--- config.mk ---
export PLATFORM = asap7
export DESIGN_NAME = ntt_bf_sched
export DESIGN_NICKNAME = d
export VERILOG_FILES = /design/src/rtl/ntt_bf_sched.sv
export SDC_FILE = /design/constraint.sdc
export NUM_CORES = 1
export LEC_CHECK = 0
export ABC_AREA = 1
export BUFFER_PORTS_ARGS = -buffer_cell BUFx2_ASAP7_75t_R
export CAP_MARGIN = 20
export CORE_UTILIZATION = 60
export CORNER = TC
export DETAILED_ROUTE_END_ITERATION = 16
export PLACE_DENSITY = 0.84
export SETUP_SLACK_MARGIN = 5.0
export SYNTH_ARGS = -nofsm -noshare
export SYNTH_HDL_FRONTEND = slang
export SYNTH_SLANG_ARGS = --single-unit
export TNS_END_PERCENT = 100
--- constraint.sdc ---
# times in ps, capacitances in fF
create_clock -name clk -period 975 [get_ports clk]
set_clock_uncertainty 20 [all_clocks]
set_input_delay 97.5 -clock clk [delete_from_list [all_inputs] [get_ports clk]]
set_output_delay 97.5 -clock clk [all_outputs]
set_load 10 [all_outputs]
--- src/rtl/ntt_bf_sched.sv ---
// ntt_bf_sched: butterfly scheduler for one in-place NTT/INTT transform.
// It issues one read pair and one twiddle index per cycle, then drains the
// butterfly pipeline before each following stage. Write-back addresses are
// the issued reads delayed by BF_LAT cycles.
module ntt_bf_sched #(
    parameter bit          isNTT  = 1'b1,
    parameter int unsigned LOG_N  = 8,
    parameter int unsigned BF_LAT = 4
) (
    input  logic                       clk,
    input  logic                       rst_n,
    input  logic                       start,
    output logic                       busy,
    output logic                       done,
    output logic                       rd_en,
    output logic [LOG_N-1:0]           rd_addr0,
    output logic [LOG_N-1:0]           rd_addr1,
    output logic [LOG_N-1:0]           tw_idx,
    output logic                       wr_en,
    output logic [LOG_N-1:0]           wr_addr0,
    output logic [LOG_N-1:0]           wr_addr1,
    output logic [$clog2(LOG_N)-1:0]   stage
);

    localparam int unsigned AW   = LOG_N;
    localparam int unsigned N    = 1 << LOG_N;
    localparam int unsigned HALF = N / 2;
    localparam int unsigned JW   = (AW > 1) ? AW - 1 : 1;
    localparam int unsigned SW   = (LOG_N > 1) ? $clog2(LOG_N) : 1;
    localparam int unsigned DW   = (BF_LAT > 1) ? $clog2(BF_LAT) : 1;

    typedef enum logic [1:0] {IDLE, RUN, DRAIN} state_t;

    state_t          state_q, state_d;
    logic [SW-1:0]   s_q, s_d;
    logic [JW-1:0]   j_q, j_d;
    logic [DW-1:0]   d_q, d_d;
    logic            done_d;

    logic [SW-1:0]   lg;
    logic [AW-1:0]   jw, len, grp, kk, a0, a1, tw;
    logic [AW:0]     nsh;

    logic            vld_q [BF_LAT];
    logic [AW-1:0]   wa0_q [BF_LAT];
    logic [AW-1:0]   wa1_q [BF_LAT];

    // Next-state logic: stage/butterfly/drain counters and the done pulse.
    always_comb begin
        state_d = state_q;
        s_d     = s_q;
        j_d     = j_q;
        d_d     = d_q;
        done_d  = 1'b0;
        case (state_q)
            IDLE: begin
                if (start) begin
                    state_d = RUN;
                    s_d     = '0;
                    j_d     = '0;
                end
            end
            RUN: begin
                if (j_q == JW'(HALF - 1)) begin
                    j_d     = '0;
                    d_d     = '0;
                    state_d = DRAIN;
                end else begin
                    j_d = j_q + JW'(1);
                end
            end
            DRAIN: begin
                if (d_q == DW'(BF_LAT - 1)) begin
                    if (s_q == SW'(LOG_N - 1)) begin
                        state_d = IDLE;
                        s_d     = '0;
                        done_d  = 1'b1;
                    end else begin
                        state_d = RUN;
                        s_d     = s_q + SW'(1);
                    end
                end else begin
                    d_d = d_q + DW'(1);
                end
            end
            default: state_d = IDLE;
        endcase
    end

    // Address/twiddle for the butterfly about to be issued (shift and mask only).
    always_comb begin
        lg  = isNTT ? (SW'(LOG_N - 1) - s_d) : s_d;
        jw  = AW'(j_d);
        len = AW'(1) << lg;
        grp = jw >> lg;
        kk  = jw & (len - AW'(1));
        a0  = ((grp << lg) << 1) | kk;
        a1  = a0 + len;
        nsh = (AW + 1)'(N) >> s_d;
        if (isNTT) begin
            tw = (AW'(1) << s_d) + grp;
        end else begin
            tw = AW'(nsh - (AW + 1)'(1)) - grp;
        end
    end

    // State, counters and registered read-side outputs.
    always_ff @(posedge clk or negedge rst_n) begin
        if (!rst_n) begin
            state_q  <= IDLE;
            s_q      <= '0;
            j_q      <= '0;
            d_q      <= '0;
            busy     <= 1'b0;
            done     <= 1'b0;
            rd_en    <= 1'b0;
            rd_addr0 <= '0;
            rd_addr1 <= '0;
            tw_idx   <= '0;
        end else begin
            state_q  <= state_d;
            s_q      <= s_d;
            j_q      <= j_d;
            d_q      <= d_d;
            busy     <= (state_d != IDLE);
            done     <= done_d;
            rd_en    <= (state_d == RUN);
            rd_addr0 <= (state_d == RUN) ? a0 : '0;
            rd_addr1 <= (state_d == RUN) ? a1 : '0;
            tw_idx   <= (state_d == RUN) ? tw : '0;
        end
    end

    assign stage = s_q;

    // Write-back delay line: reads reappear as writes BF_LAT cycles later.
    always_ff @(posedge clk or negedge rst_n) begin
        if (!rst_n) begin
            for (int unsigned i = 0; i < BF_LAT; i++) begin
                vld_q[i] <= 1'b0;
                wa0_q[i] <= '0;
                wa1_q[i] <= '0;
            end
        end else begin
            vld_q[0] <= rd_en;
            wa0_q[0] <= rd_addr0;
            wa1_q[0] <= rd_addr1;
            for (int unsigned i = 1; i < BF_LAT; i++) begin
                vld_q[i] <= vld_q[i-1];
                wa0_q[i] <= wa0_q[i-1];
                wa1_q[i] <= wa1_q[i-1];
            end
        end
    end

    assign wr_en    = vld_q[BF_LAT-1];
    assign wr_addr0 = wa0_q[BF_LAT-1];
    assign wr_addr1 = wa1_q[BF_LAT-1];

endmodule
**Word level (Yosys, flattened, before mapping)**

Cells that the tools add are included.

- Flip-flop bits (word level): 109
- Output and inout port bits: 47
- Word-level logic and storage cells: 68

- $add $sub $neg: 7
- Eq/ne operators: 8
- Shift operators: 4
- Mux-type cells: 21
- Bitwise gates (word level): 2
- Reduce and logical (&&, ||, !) cells: 4

Operators with widths:

| kind | number |
|---|---|
| 8-bit 2-to-1 mux | 3 |
| 8-bit adder | 2 |
| 1-bit by 3-bit << shifter with 8-bit output, first input constant | 2 |
| 7-bit 2-to-1 mux | 2 |
| 7-bit case mux with 2 select lines | 1 |
| 2-bit 2-to-1 mux | 5 |
| 3-bit 2-to-1 mux | 3 |
| 7-bit by 8-bit AND with 8-bit output | 1 |
| 8-bit OR | 1 |
| 8-bit by 3-bit << shifter with 7-bit output | 1 |
| 7-bit by 3-bit >> shifter with 8-bit output | 1 |
| 8-bit by 1-bit subtractor with 8-bit output, second input constant | 1 |
| 7-bit by 1-bit adder with 7-bit output, second input constant | 1 |
| 7-bit equality test, second input constant | 1 |
| 2-bit case mux with 3 select lines | 1 |
| 3-bit case mux with 2 select lines | 1 |
| 2-bit by 1-bit equality test with 1-bit output, second input constant | 2 |
| 2-bit equality test, second input constant | 2 |
| 1-bit 2-to-1 mux | 4 |
| 2-bit inequality test, second input constant | 2 |
| 2-bit case mux with 2 select lines | 1 |
| 2-bit nonzero test | 2 |
| 3-bit by 1-bit adder with 3-bit output, second input constant | 1 |
| 3-bit equality test, second input constant | 1 |
| 4 further kinds | 4 |

**Longest topological paths before layout**

Gate-level depths: netlist of the first run.

- Depth after elaboration: 11
- Mapped depth: 15
- Mapped depth without buffers: 14

**Worst setup path after synthesis of the first run**

No wires, ideal clock.

- Kind: flip-flop to flip-flop
- From: register state_q[0]
- To: register rd_addr1[6]
- Arrival: 338.4 ps
- Required time: 931.2 ps
- Slack: 592.8 ps
- Cell stages (with the launch flop): 14
- Path through: DFFASRHQNx1 -> BUFx6f -> INVx3 -> NOR2x1 -> OA21x2 -> OAI21x1 -> BUFx3 -> AND2x2 -> NAND2x1 -> OAI22x1 -> AOI21x1 -> NAND2x1 -> OAI21x1 -> NAND2x1

- Longest elaborated chain between the ends: 9

RTL lines:

| what | line | source |
|---|---|---|
| start: declaration | 34 | `state_t state_q, state_d;` |
| start signal: assignment | 121 | `state_q <= state_d;` |
| 2-bit equality test or 2-bit zero test (tied branches) | 55 | `case (state_q)` |
| 3-bit case mux with 2 select lines | 55 |  |
| 3-bit subtractor | 92 | `lg = isNTT ? (SW'(LOG_N - 1) - s_d) : s_d;` |
| 1-bit by 3-bit << shifter with 8-bit output | 94 | `len = AW'(1) << lg;` |
| 8-bit by 1-bit subtractor with 8-bit output | 96 | `kk = jw & (len - AW'(1));` |
| 7-bit by 8-bit AND with 8-bit output | 96 |  |
| 8-bit OR | 97 | `a0 = ((grp << lg) << 1) \| kk;` |
| 8-bit adder | 98 | `a1 = a0 + len;` |
| 8-bit 2-to-1 mux (*) | 129 | `rd_addr1 <= (state_d == RUN) ? a1 : '0;` |
| end signal: assignment | 129 |  |
| end: declaration | 17 | `output logic [LOG_N-1:0] rd_addr1,` |

Mark *: on every way between the ends. The rest lies on a longest branch, timed or not.
A chain may end at the register's enable or synchronous reset.

**Worst setup path in the final report of the first run**

Same ends and word-level chain as after synthesis.

==> results.ini, run 1 <==
[clock_network]
ctsHoldBuffers = 0
cts_tree = built
numCtsBuffers = 9
clock_latency_ps = 67
postCtsSetupBuffers = 0
clock_path_buffers = 2
clock_sinks = 108
htreeDepth = 3
cts.repair.resized = 0
cts_root_buffer = BUFx4
path_clk_slew_ps = 32

[pwr]
clkPwrFrac_pct = 43.1
ir_drop_mv = 1.35
cellLeakagePower_nw = 57.6
power_frac_seq_pct = 53.4
power_uw = 169
internal-power_uw = 119
swShare_pct = 29.5
p_sw_uw = 49.9
combPwrFrac_pct = 3.5
powerDensity_nw_per_um2 = 2130

[timing]
tightest_slew_ps = 248
min_period_ps = 514
period_share_pct = 52.7
finalHoldViolations = 0
setup_tns_ps = 0
holdWs_ps = 14.8
fmax_mhz = 1940
slew_viol_final = 0
rsz0062_at_grt = false
setup_viol = 0
max_slew_margin_pct = 22.5

[worst_setup_path]
cp_max_fo = 14
critPathKind = register to register
cpLargestDelayFamily = compound AO/OA/AOI/OAI gates
cp-start-kind = register
path_common_cell = OAI21x1
path_buf_inv = 2
max_stage_delay_ps = 97
critPathSlowestCell = DFFASRHQNx1
required_ps = 1003
cp_cell_sequence = INVx3 -> NOR2x1 -> OA21x2 -> OAI21x1 -> INVx2 -> NOR2x1 -> OAI21x1 -> AOI21x1 -> OAI21x1 -> NAND2x1 -> OAI21x1 -> NAND2x1
crit_arrival_ps = 542
end_kind = register

[synthesis]
syn_avg_cell_area_sq_um = 0.150
async_reset_ff_share_pct = 100
ys.flop_type = DFFASRHQNx1
netlist_area_sq_um = 68.7
synth-seq-cells = 108
synthCells = 458
synth_warnings = 1
synth_cell_types = 27
yosysSeqAreaShare_pct = 59.6

[route]
routed-wl-m4_um = 75
drc = 0
viasPerCell = 5.75
ant_nets = 0
wire_per_inst_um = 1.49
wl_m2_um = 322
detail_route.iter0.violations = 133
dr_total_vias = 3929
top_layer_used = M5
drt_pass1_iterations = 4
m3_wirelength_um = 590
routed_wl_mm = 1.02

[placement]
gp_congestion = 0.556
io_buffer_count = 49
placed_cells = 667
place.detailed.hpwl_um = 794

[global_route]
grt_overflow_total = 0
grt_max_degree = 78
grt_pass1_wl_mm = 1.70
grt_pass1_vias = 3690
grt_usage_pct = 8.09

[die]
pin_count = 50
fp.coreArea_sq_um = 112
dieArea_sq_um = 161
fp.dieH_um = 12.7
rows = 39
die_w_um = 12.7
initial_core_util_pct = 61.3

[run]
maxCapViolations = 0

[finish]
fin_cells = 683
finalNetCount = 603
n_antenna_cell = 0
synthToLayoutAreaGrowth_pct = 15.2
final_common_cell = INVx1
nFillCells = 553
fin_util_pct = 70.7
drive_above_1_share_pct = 15.7
final_cell_mix = INVx1 (131), DFFASRHQNx1 (108), TIEHIx1 (108)

[outcome]
status = finished clean

[worst_hold_path]
hold_class = primary input to asynchronous set/reset pin

-- synthesized netlist by cell type, types with 5 or more instances --
cell / number / area [sq um]
INVx1: 131 / 5.73
DFFASRHQNx1: 108 / 40.9
NOR2x1: 43 / 3.76
OAI21x1: 36 / 4.20
NAND2x1: 32 / 2.80
AOI21x1: 26 / 3.03
BUFx2: 19 / 1.39
AND2x2: 7 / 0.612
AO21x1: 7 / 0.612
NAND3x1: 7 / 1.12
AND3x1: 5 / 0.437
BUFx6f: 5 / 0.729
-- path summary, 6_finish.rpt --
path	cells after the start	from	end	slack, ps
max	12	state_q[0]$_DFF_PN0_	rd_addr1[6]$_DFF_PN0_	461
min	1	rst_n	wa1_q[28]$_DFF_PN0_	15
max reg2reg	12	state_q[0]$_DFF_PN0_	rd_addr1[6]$_DFF_PN0_	461
min reg2reg	1	wa1_q[26]$_DFF_PN0_	wa1_q[18]$_DFF_PN0_	21
max in group asynchronous	2	rst_n	wa1_q[10]$_DFF_PN0_	760
min in group clk	1	wa1_q[26]$_DFF_PN0_	wa1_q[18]$_DFF_PN0_	21
-- power by group through the flow --
stage          Sequential, mW  Combinational [mW]  Clock (mW)
2_1_floorplan          0.0931             0.00300           0
3_3_place_gp           0.0931             0.00565           0
3_5_place_dp           0.0931             0.00569           0
4_1_cts                0.0901             0.00569      0.0735
5_1_grt                0.0900             0.00645      0.0773
6_report               0.0901             0.00588      0.0728
-- worst reg2reg max path, stage delays in order (launching register included) --
cell         delay (ps)
DFFASRHQNx1          97
INVx3                21
NOR2x1               23
OA21x2               28
OAI21x1              68
INVx2                70
NOR2x1               44
OAI21x1              31
AOI21x1              24
OAI21x1              16
NAND2x1              24
OAI21x1              15
NAND2x1              16
-- routing by layer --
layer  GRT usage, %  up-vias
M1                -     1485
M2             16.7     2208
M3             18.2      197
M4             2.03       39
M5             2.50        0
M6                0        0
M7                0        -
-- area by class of cell --
type,count,area [sq um],share of cell area (%)
clock buffers,12,1.37,1.73
clock inverters,4,0.685,0.866
inverters,138,6.20,7.83
multi-input cells,184,19.2,24.2
flip-flops and latches,108,40.9,51.7
well taps,78,2.27,2.87
tie cells,108,4.72,5.97
repair buffers,51,3.82,4.83
-- kinds of logic after synthesis --
logic type / synth area share, %
AO/OA/AOI/OAI: 12.8
buffers and inverters: 12.5
other: 0.0637
AND/OR/NAND/NOR: 14.4
XOR/XNOR: 0.700
flip-flops: 59.6
-- metrics by stage --
stage | area (sq um) | setup slack [ps]
floorplan | 73.4 | 593
global placement | 77.0 | 444
finish | 79.2 | 461
CTS | 79.2 | 467
global route | 79.2 | 448
detailed placement | 77.1 | 470
-- state kept, by name, indices dropped and copies added (netlist names) --
register and cells:
busy 1, d_q 2, done 1, j_q 7, rd_addr0 8, rd_addr1 8
stage 3, state_q 2, tw_idx 8, vld_q 3, wa0_q 24, wa1_q 24
wr_addr0 8, wr_addr1 8, wr_en 1
Power figures use the tool's default switching activity.
==> run 2, diff against run 1 <==
- CORE_UTILIZATION: 60 -> 53
- PLACE_DENSITY: 0.84 -> 0.79
- clock period: 975 -> 430 ps (I/O delays scaled with it)
==> run 2 against run 1 <==
Clock power rose by 120%. Non-clock buffer count rose by 30. Fmax rose by 23%. Setup slack got worse by 450 ps. Count of clock-buffer cells in the layout did not move. Global-route usage fell by 0.49 points. Critical path depth did not move. Combinational power rose by 140%.
==> results.ini, run 2 (synthesis results as in run 1) <==
[route]
m3_wirelength_um = 592
ant_nets = 0
wl_m2_um = 351
drt_pass1_iterations = 5
detail_route.iter0.violations = 114
drc = 0
dr_total_vias = 4062
viasPerCell = 5.67
wire_per_inst_um = 1.48
routed-wl-m4_um = 83
routed_wl_mm = 1.06

[clock_network]
clock_latency_ps = 66
cts_tree = built
clock_sinks = 108
cts_root_buffer = BUFx4
numCtsBuffers = 9
htreeDepth = 3
path_clk_slew_ps = 30
clock_path_buffers = 2

[worst_setup_path]
required_ps = 458
max_stage_delay_ps = 91
ff2ff_path_depth = 12
cp-start-kind = register
rr_endpoint = rd_addr1[6]$_DFF_PN0_
ff2ff_setup_slack_ps = 14
end_kind = register
cp_max_fo = 17
critPathKind = register to register
critPathSlowestCell = DFFASRHQNx1
crit_arrival_ps = 444
path_buf_inv = 2
cp_cell_sequence = NAND3x1 -> OAI21x1 -> AOI21x1 -> INVx4 -> NOR2x1 -> AND2x2 -> INVx1 -> OAI22x1 -> AOI21x1 -> NAND2x1 -> OAI21x1 -> NAND2x1
cpLargestDelayFamily = simple AND/OR/NAND/NOR gates
rr_startpoint = state_q[0]$_DFF_PN0_

[placement]
gp_congestion = 0.563
io_buffer_count = 49
place.detailed.hpwl_um = 803

[timing]
tightest_slew_ps = 158
setup_viol = 0
rsz0062_at_grt = false
setup_tns_ps = 0
finalHoldViolations = 0
period_share_pct = 96.8
min_period_ps = 416
holdWs_ps = 13.8
fmax_mhz = 2400
slew_viol_final = 0
max_slew_margin_pct = 50.8

[pwr]
swShare_pct = 28.6
power_frac_seq_pct = 54.3
ir_drop_mv = 2.10
cellLeakagePower_nw = 63.9
internal-power_uw = 269
power_uw = 376
combPwrFrac_pct = 3.8
powerDensity_nw_per_um2 = 4590
p_sw_uw = 108
clkPwrFrac_pct = 41.9

[global_route]
grt_max_degree = 51
grt_overflow_total = 0
grt_usage_pct = 7.59
grt_pass1_vias = 3804
grt_pass1_wl_mm = 1.74

[die]
pin_count = 50
initial_core_util_pct = 54.7
die_w_um = 13.4
fp.dieH_um = 13.4
fp.coreArea_sq_um = 126
dieArea_sq_um = 179
rows = 41

[finish]
drive_above_1_share_pct = 20.2
final_common_cell = INVx1
synthToLayoutAreaGrowth_pct = 19.2
final_cell_mix = INVx1 (130), DFFASRHQNx1 (108), TIEHIx1 (108)
finalNetCount = 633
fin_util_pct = 65.3
n_antenna_cell = 0
reg.largest.list = wa0_q x24, wa1_q x24

[worst_hold_path]
hold_class = primary input to asynchronous set/reset pin

[run]
maxCapViolations = 0

[outcome]
status = finished clean

-- run 2: changes by cell type in the layout (fill, tap and decap cells not counted), moves of 2 or more --
cell / delta
BUFx6f: +2
INVx3: +2
INVx6: +2
NAND2x2: +2
BUFx2: +5
BUFx3: +21
NAND2x1: -2
-- run 2: repair_timing --
action / 4_1_cts / 5_1_grt
hold buffers: 4 / 1
endpoints found under the setup margin: 0 / 10
resized for setup: 0 / 4
setup buffers: 0 / 18
endpoints found under the hold margin: 59 / 1
-- run 2: routing by layer --
metal / track usage, % / up-vias / part of all wire, %
M3: 16.4 / 216 / 56
M4: 1.87 / 43 / 7.8
M5: 3.10 / 0 / 3.3
M2: 15.8 / 2258 / 33
M1: - / 1545 / -
M7: 0 / - / 0
M6: 0 / 0 / 0
-- run 2: power by group through the flow --
stage	sequential [mW]	clock (mW)	combinational [mW]
after floorplan	0.211	0	0.00676
after global placement	0.211	0	0.0132
after detailed placement	0.211	0	0.0133
after CTS	0.204	0.161	0.0140
after global routing	0.204	0.170	0.0159
final	0.204	0.158	0.0144
-- run 2: through the flow --
step                      worst slack, ps  area (sq um)  cells
after global placement               24.4          78.0    678
after detailed placement             16.9          78.0    678
after global routing                 1.97          81.9    717
after CTS                            15.5          80.1    698
final                                13.6          81.9    717
after floorplan                      47.8          73.4    565
-- run 2: how the worst max path moves through the flow --
stage	startpoint	endpoint	depth (start not counted)
finish	state_q[0]$_DFF_PN0_	rd_addr1[6]$_DFF_PN0_	12
global route	state_q[0]$_DFF_PN0_	rd_addr1[7]$_DFF_PN0_	12
CTS	state_q[0]$_DFF_PN0_	rd_addr1[3]$_DFF_PN0_	12
detailed placement	state_q[0]$_DFF_PN0_	rd_addr1[7]$_DFF_PN0_	12
global placement	state_q[0]$_DFF_PN0_	rd_addr1[7]$_DFF_PN0_	12
floorplan	state_q[0]$_DFF_PN0_	rd_addr1[6]$_DFF_PN0_	13
-- run 2: cell type report --
class	instances	area, sq um
clock inverter	4	0.379
inverter	138	6.21
timing repair buffer	81	6.63
tie	108	4.72
multi-input combinational	184	19.3
clock buffer	12	1.37
tap	82	2.39
fill	651	43.6
sequential	108	40.9
-- run 2: worst min-delay path, stage by stage --
cell and delay, ps:
BUFx2 13, BUFx2 16, BUFx2 16, BUFx3 47
==> run 3, diff against run 2 <==
- ABC_AREA: 1 -> unset
- SETUP_SLACK_MARGIN: 5.0 -> 10.0
==> run 3 against run 2 <==
Count of clock-buffer cells in the layout fell by 1. Fmax rose by 0.70%. Cell count fell by 5.9%. Synthesized cell count fell by 8.3%. Cell area fell by 2.6%. Sequential power rose by 130%. Flip-flop and latch count did not move. Register-to-register slack improved by 3 ps. Critical endpoint is now rd_addr1[4]$_DFF_PN0_.
==> results.ini, run 3 <==
[outcome]
status = finished clean

[route]
routed_wl_mm = 1.05
wire_per_inst_um = 1.55
drc = 0
viasPerCell = 5.95
top_layer_used = M5
ant_nets = 0
m3_wirelength_um = 577
drt_pass1_iterations = 4
dr_total_vias = 4014
routed-wl-m4_um = 109
detail_route.iter0.violations = 122
wl_m2_um = 334

[timing]
tightest_slew_ps = 167
finalHoldViolations = 0
max_slew_margin_pct = 48.0
period_share_pct = 96.2
fmax_mhz = 2420
min_period_ps = 414
setup_slack_ps = 16.5
holdWs_ps = 1.04
setup_viol = 0
rsz0062_at_grt = false
slew_viol_final = 0

[synthesis]
synth_warnings = 1
synthCells = 420
async_reset_ff_share_pct = 100
yosys-top-cells-count = DFFASRHQNx1 (108), INVx1 (108), AO21x1 (30)
netlist_area_sq_um = 66.5
yosysSeqAreaShare_pct = 61.6
ys.flop_type = DFFASRHQNx1
synth-seq-cells = 108
syn_avg_cell_area_sq_um = 0.158
yosysTopAreaCellShare_pct = 61.6
yosysTopAreaCell = DFFASRHQNx1
synth_cell_types = 36
synthTopCellsByArea = DFFASRHQNx1 (62%), INVx1 (7.1%), AO21x1 (3.9%)

[global_route]
grt_usage_pct = 7.57
grt_pass1_vias = 3709
grt_pass1_wl_mm = 1.71
grt_overflow_total = 0
grt_max_degree = 39

[pwr]
powerDensity_nw_per_um2 = 13900
cellLeakagePower_nw = 53.7
ir_drop_mv = 9.15

[placement]
io_buffer_count = 49
place.detailed.hpwl_um = 789
dp_slack_ps = 17.1
gp_congestion = 0.558

[finish]
reg.largest.list = wa0_q x24, wa1_q x24
final_cell_mix = DFFASRHQNx1 (108), TIEHIx1 (108), INVx1 (106)
finalNetCount = 591
synthToLayoutAreaGrowth_pct = 20.0
n_antenna_cell = 0
drive_above_1_share_pct = 28.8
fin_util_pct = 64.8

[die]
die_w_um = 13.2
fp.coreArea_sq_um = 123
initial_core_util_pct = 54.0
rows = 41
dieArea_sq_um = 174
fp.dieH_um = 13.2
pin_count = 50

[worst_setup_path]
ff2ff_path_depth = 10
cp-start-kind = register
end_kind = register
critPathKind = register to register
crit_arrival_ps = 456
cp_max_fo = 8
required_ps = 472

[clock_network]
cts_tree = built
path_clk_slew_ps = 31
clock_path_buffers = 2
clock_sinks = 108
cts_root_buffer = BUFx4
clock_latency_ps = 67
htreeDepth = 3
numCtsBuffers = 9

[run]
maxCapViolations = 0

[worst_hold_path]
hold_class = primary input to asynchronous set/reset pin

-- run 3: critical path, cell delays in order, from the launching register on --
cell and delay (ps):
DFFASRHQNx1 73, INVx2 27, BUFx3 33, NAND2x1 20
AND2x2 31, AO21x1 30, OA211x2 35, AO21x1 28
OR3x1 35, AO221x1 34, AO33x2 40
-- run 3: cells by family (layout without fill, tap and decap cells) --
group,Yosys count,count (layout),share of synthesized area [%]
other cells,1,108,0.0658
flops,108,108,61.6
buf+inv,146,212,11.5
simple gates,77,77,11.0
compound gates,88,88,15.9
-- run 3: cell type report --
class | count | area, sq um
fillers | 588 | 43.3
multi-input cells | 165 | 18.0
clock buffers | 11 | 1.30
repair buffers | 84 | 6.95
clock inverters | 5 | 0.525
well taps | 82 | 2.39
inverters | 112 | 5.00
tie cells | 108 | 4.72
flip-flops and latches | 108 | 40.9
-- run 3: repair_timing --
| item | 4_1_cts | 5_1_grt |
|---|---|---|
| hold buffers | 2 | 0 |
| gates resized for setup | 0 | 8 |
| endpoints found under the hold margin | 36 | 0 |
| setup buffers | 0 | 13 |
| setup endpoints to repair | 0 | 9 |
-- run 3: worst paths after layout --
path,from,to,slack (ps)
max,state_q[0]$_DFF_PN0_,rd_addr1[4]$_DFF_PN0_,16
min,rst_n,wa1_q[18]$_DFF_PN0_,1
max reg2reg,state_q[0]$_DFF_PN0_,rd_addr1[4]$_DFF_PN0_,16
min reg2reg,wa0_q[14]$_DFF_PN0_,wr_addr0[6]$_DFF_PN0_,21
max in group asynchronous,rst_n,j_q[2]$_DFF_PN0_,333
min in group clk,start,busy$_DFF_PN0_,20
-- run 3: per-layer routing --
layer  up-vias  global-route usage [%]
M7           -                       0
M6           0                       0
M5           0                    2.27
M4          33                    2.42
M3         257                    16.3
M2        2194                    16.1
M1        1530                       -
-- run 3: power breakdown --
part           internal, mW  switching, mW  total [mW]
logic                 0.153          0.320       0.474
clock network        0.0629         0.0990       0.162
registers             0.434         0.0405       0.475
total                 0.650          0.460        1.11
-- run 3: per-stage QoR --
step	cells	total power, mW	TNS (ps)	area [sq um]
4_1_cts	661	1.11	0	78.2
3_3_place_gp	643	0.942	0	76.2
6_report	675	1.11	0	79.8
5_1_grt	675	1.15	0	79.8
3_5_place_dp	643	0.951	0	76.2
2_1_floorplan	527	0.888	-3.52	71.2
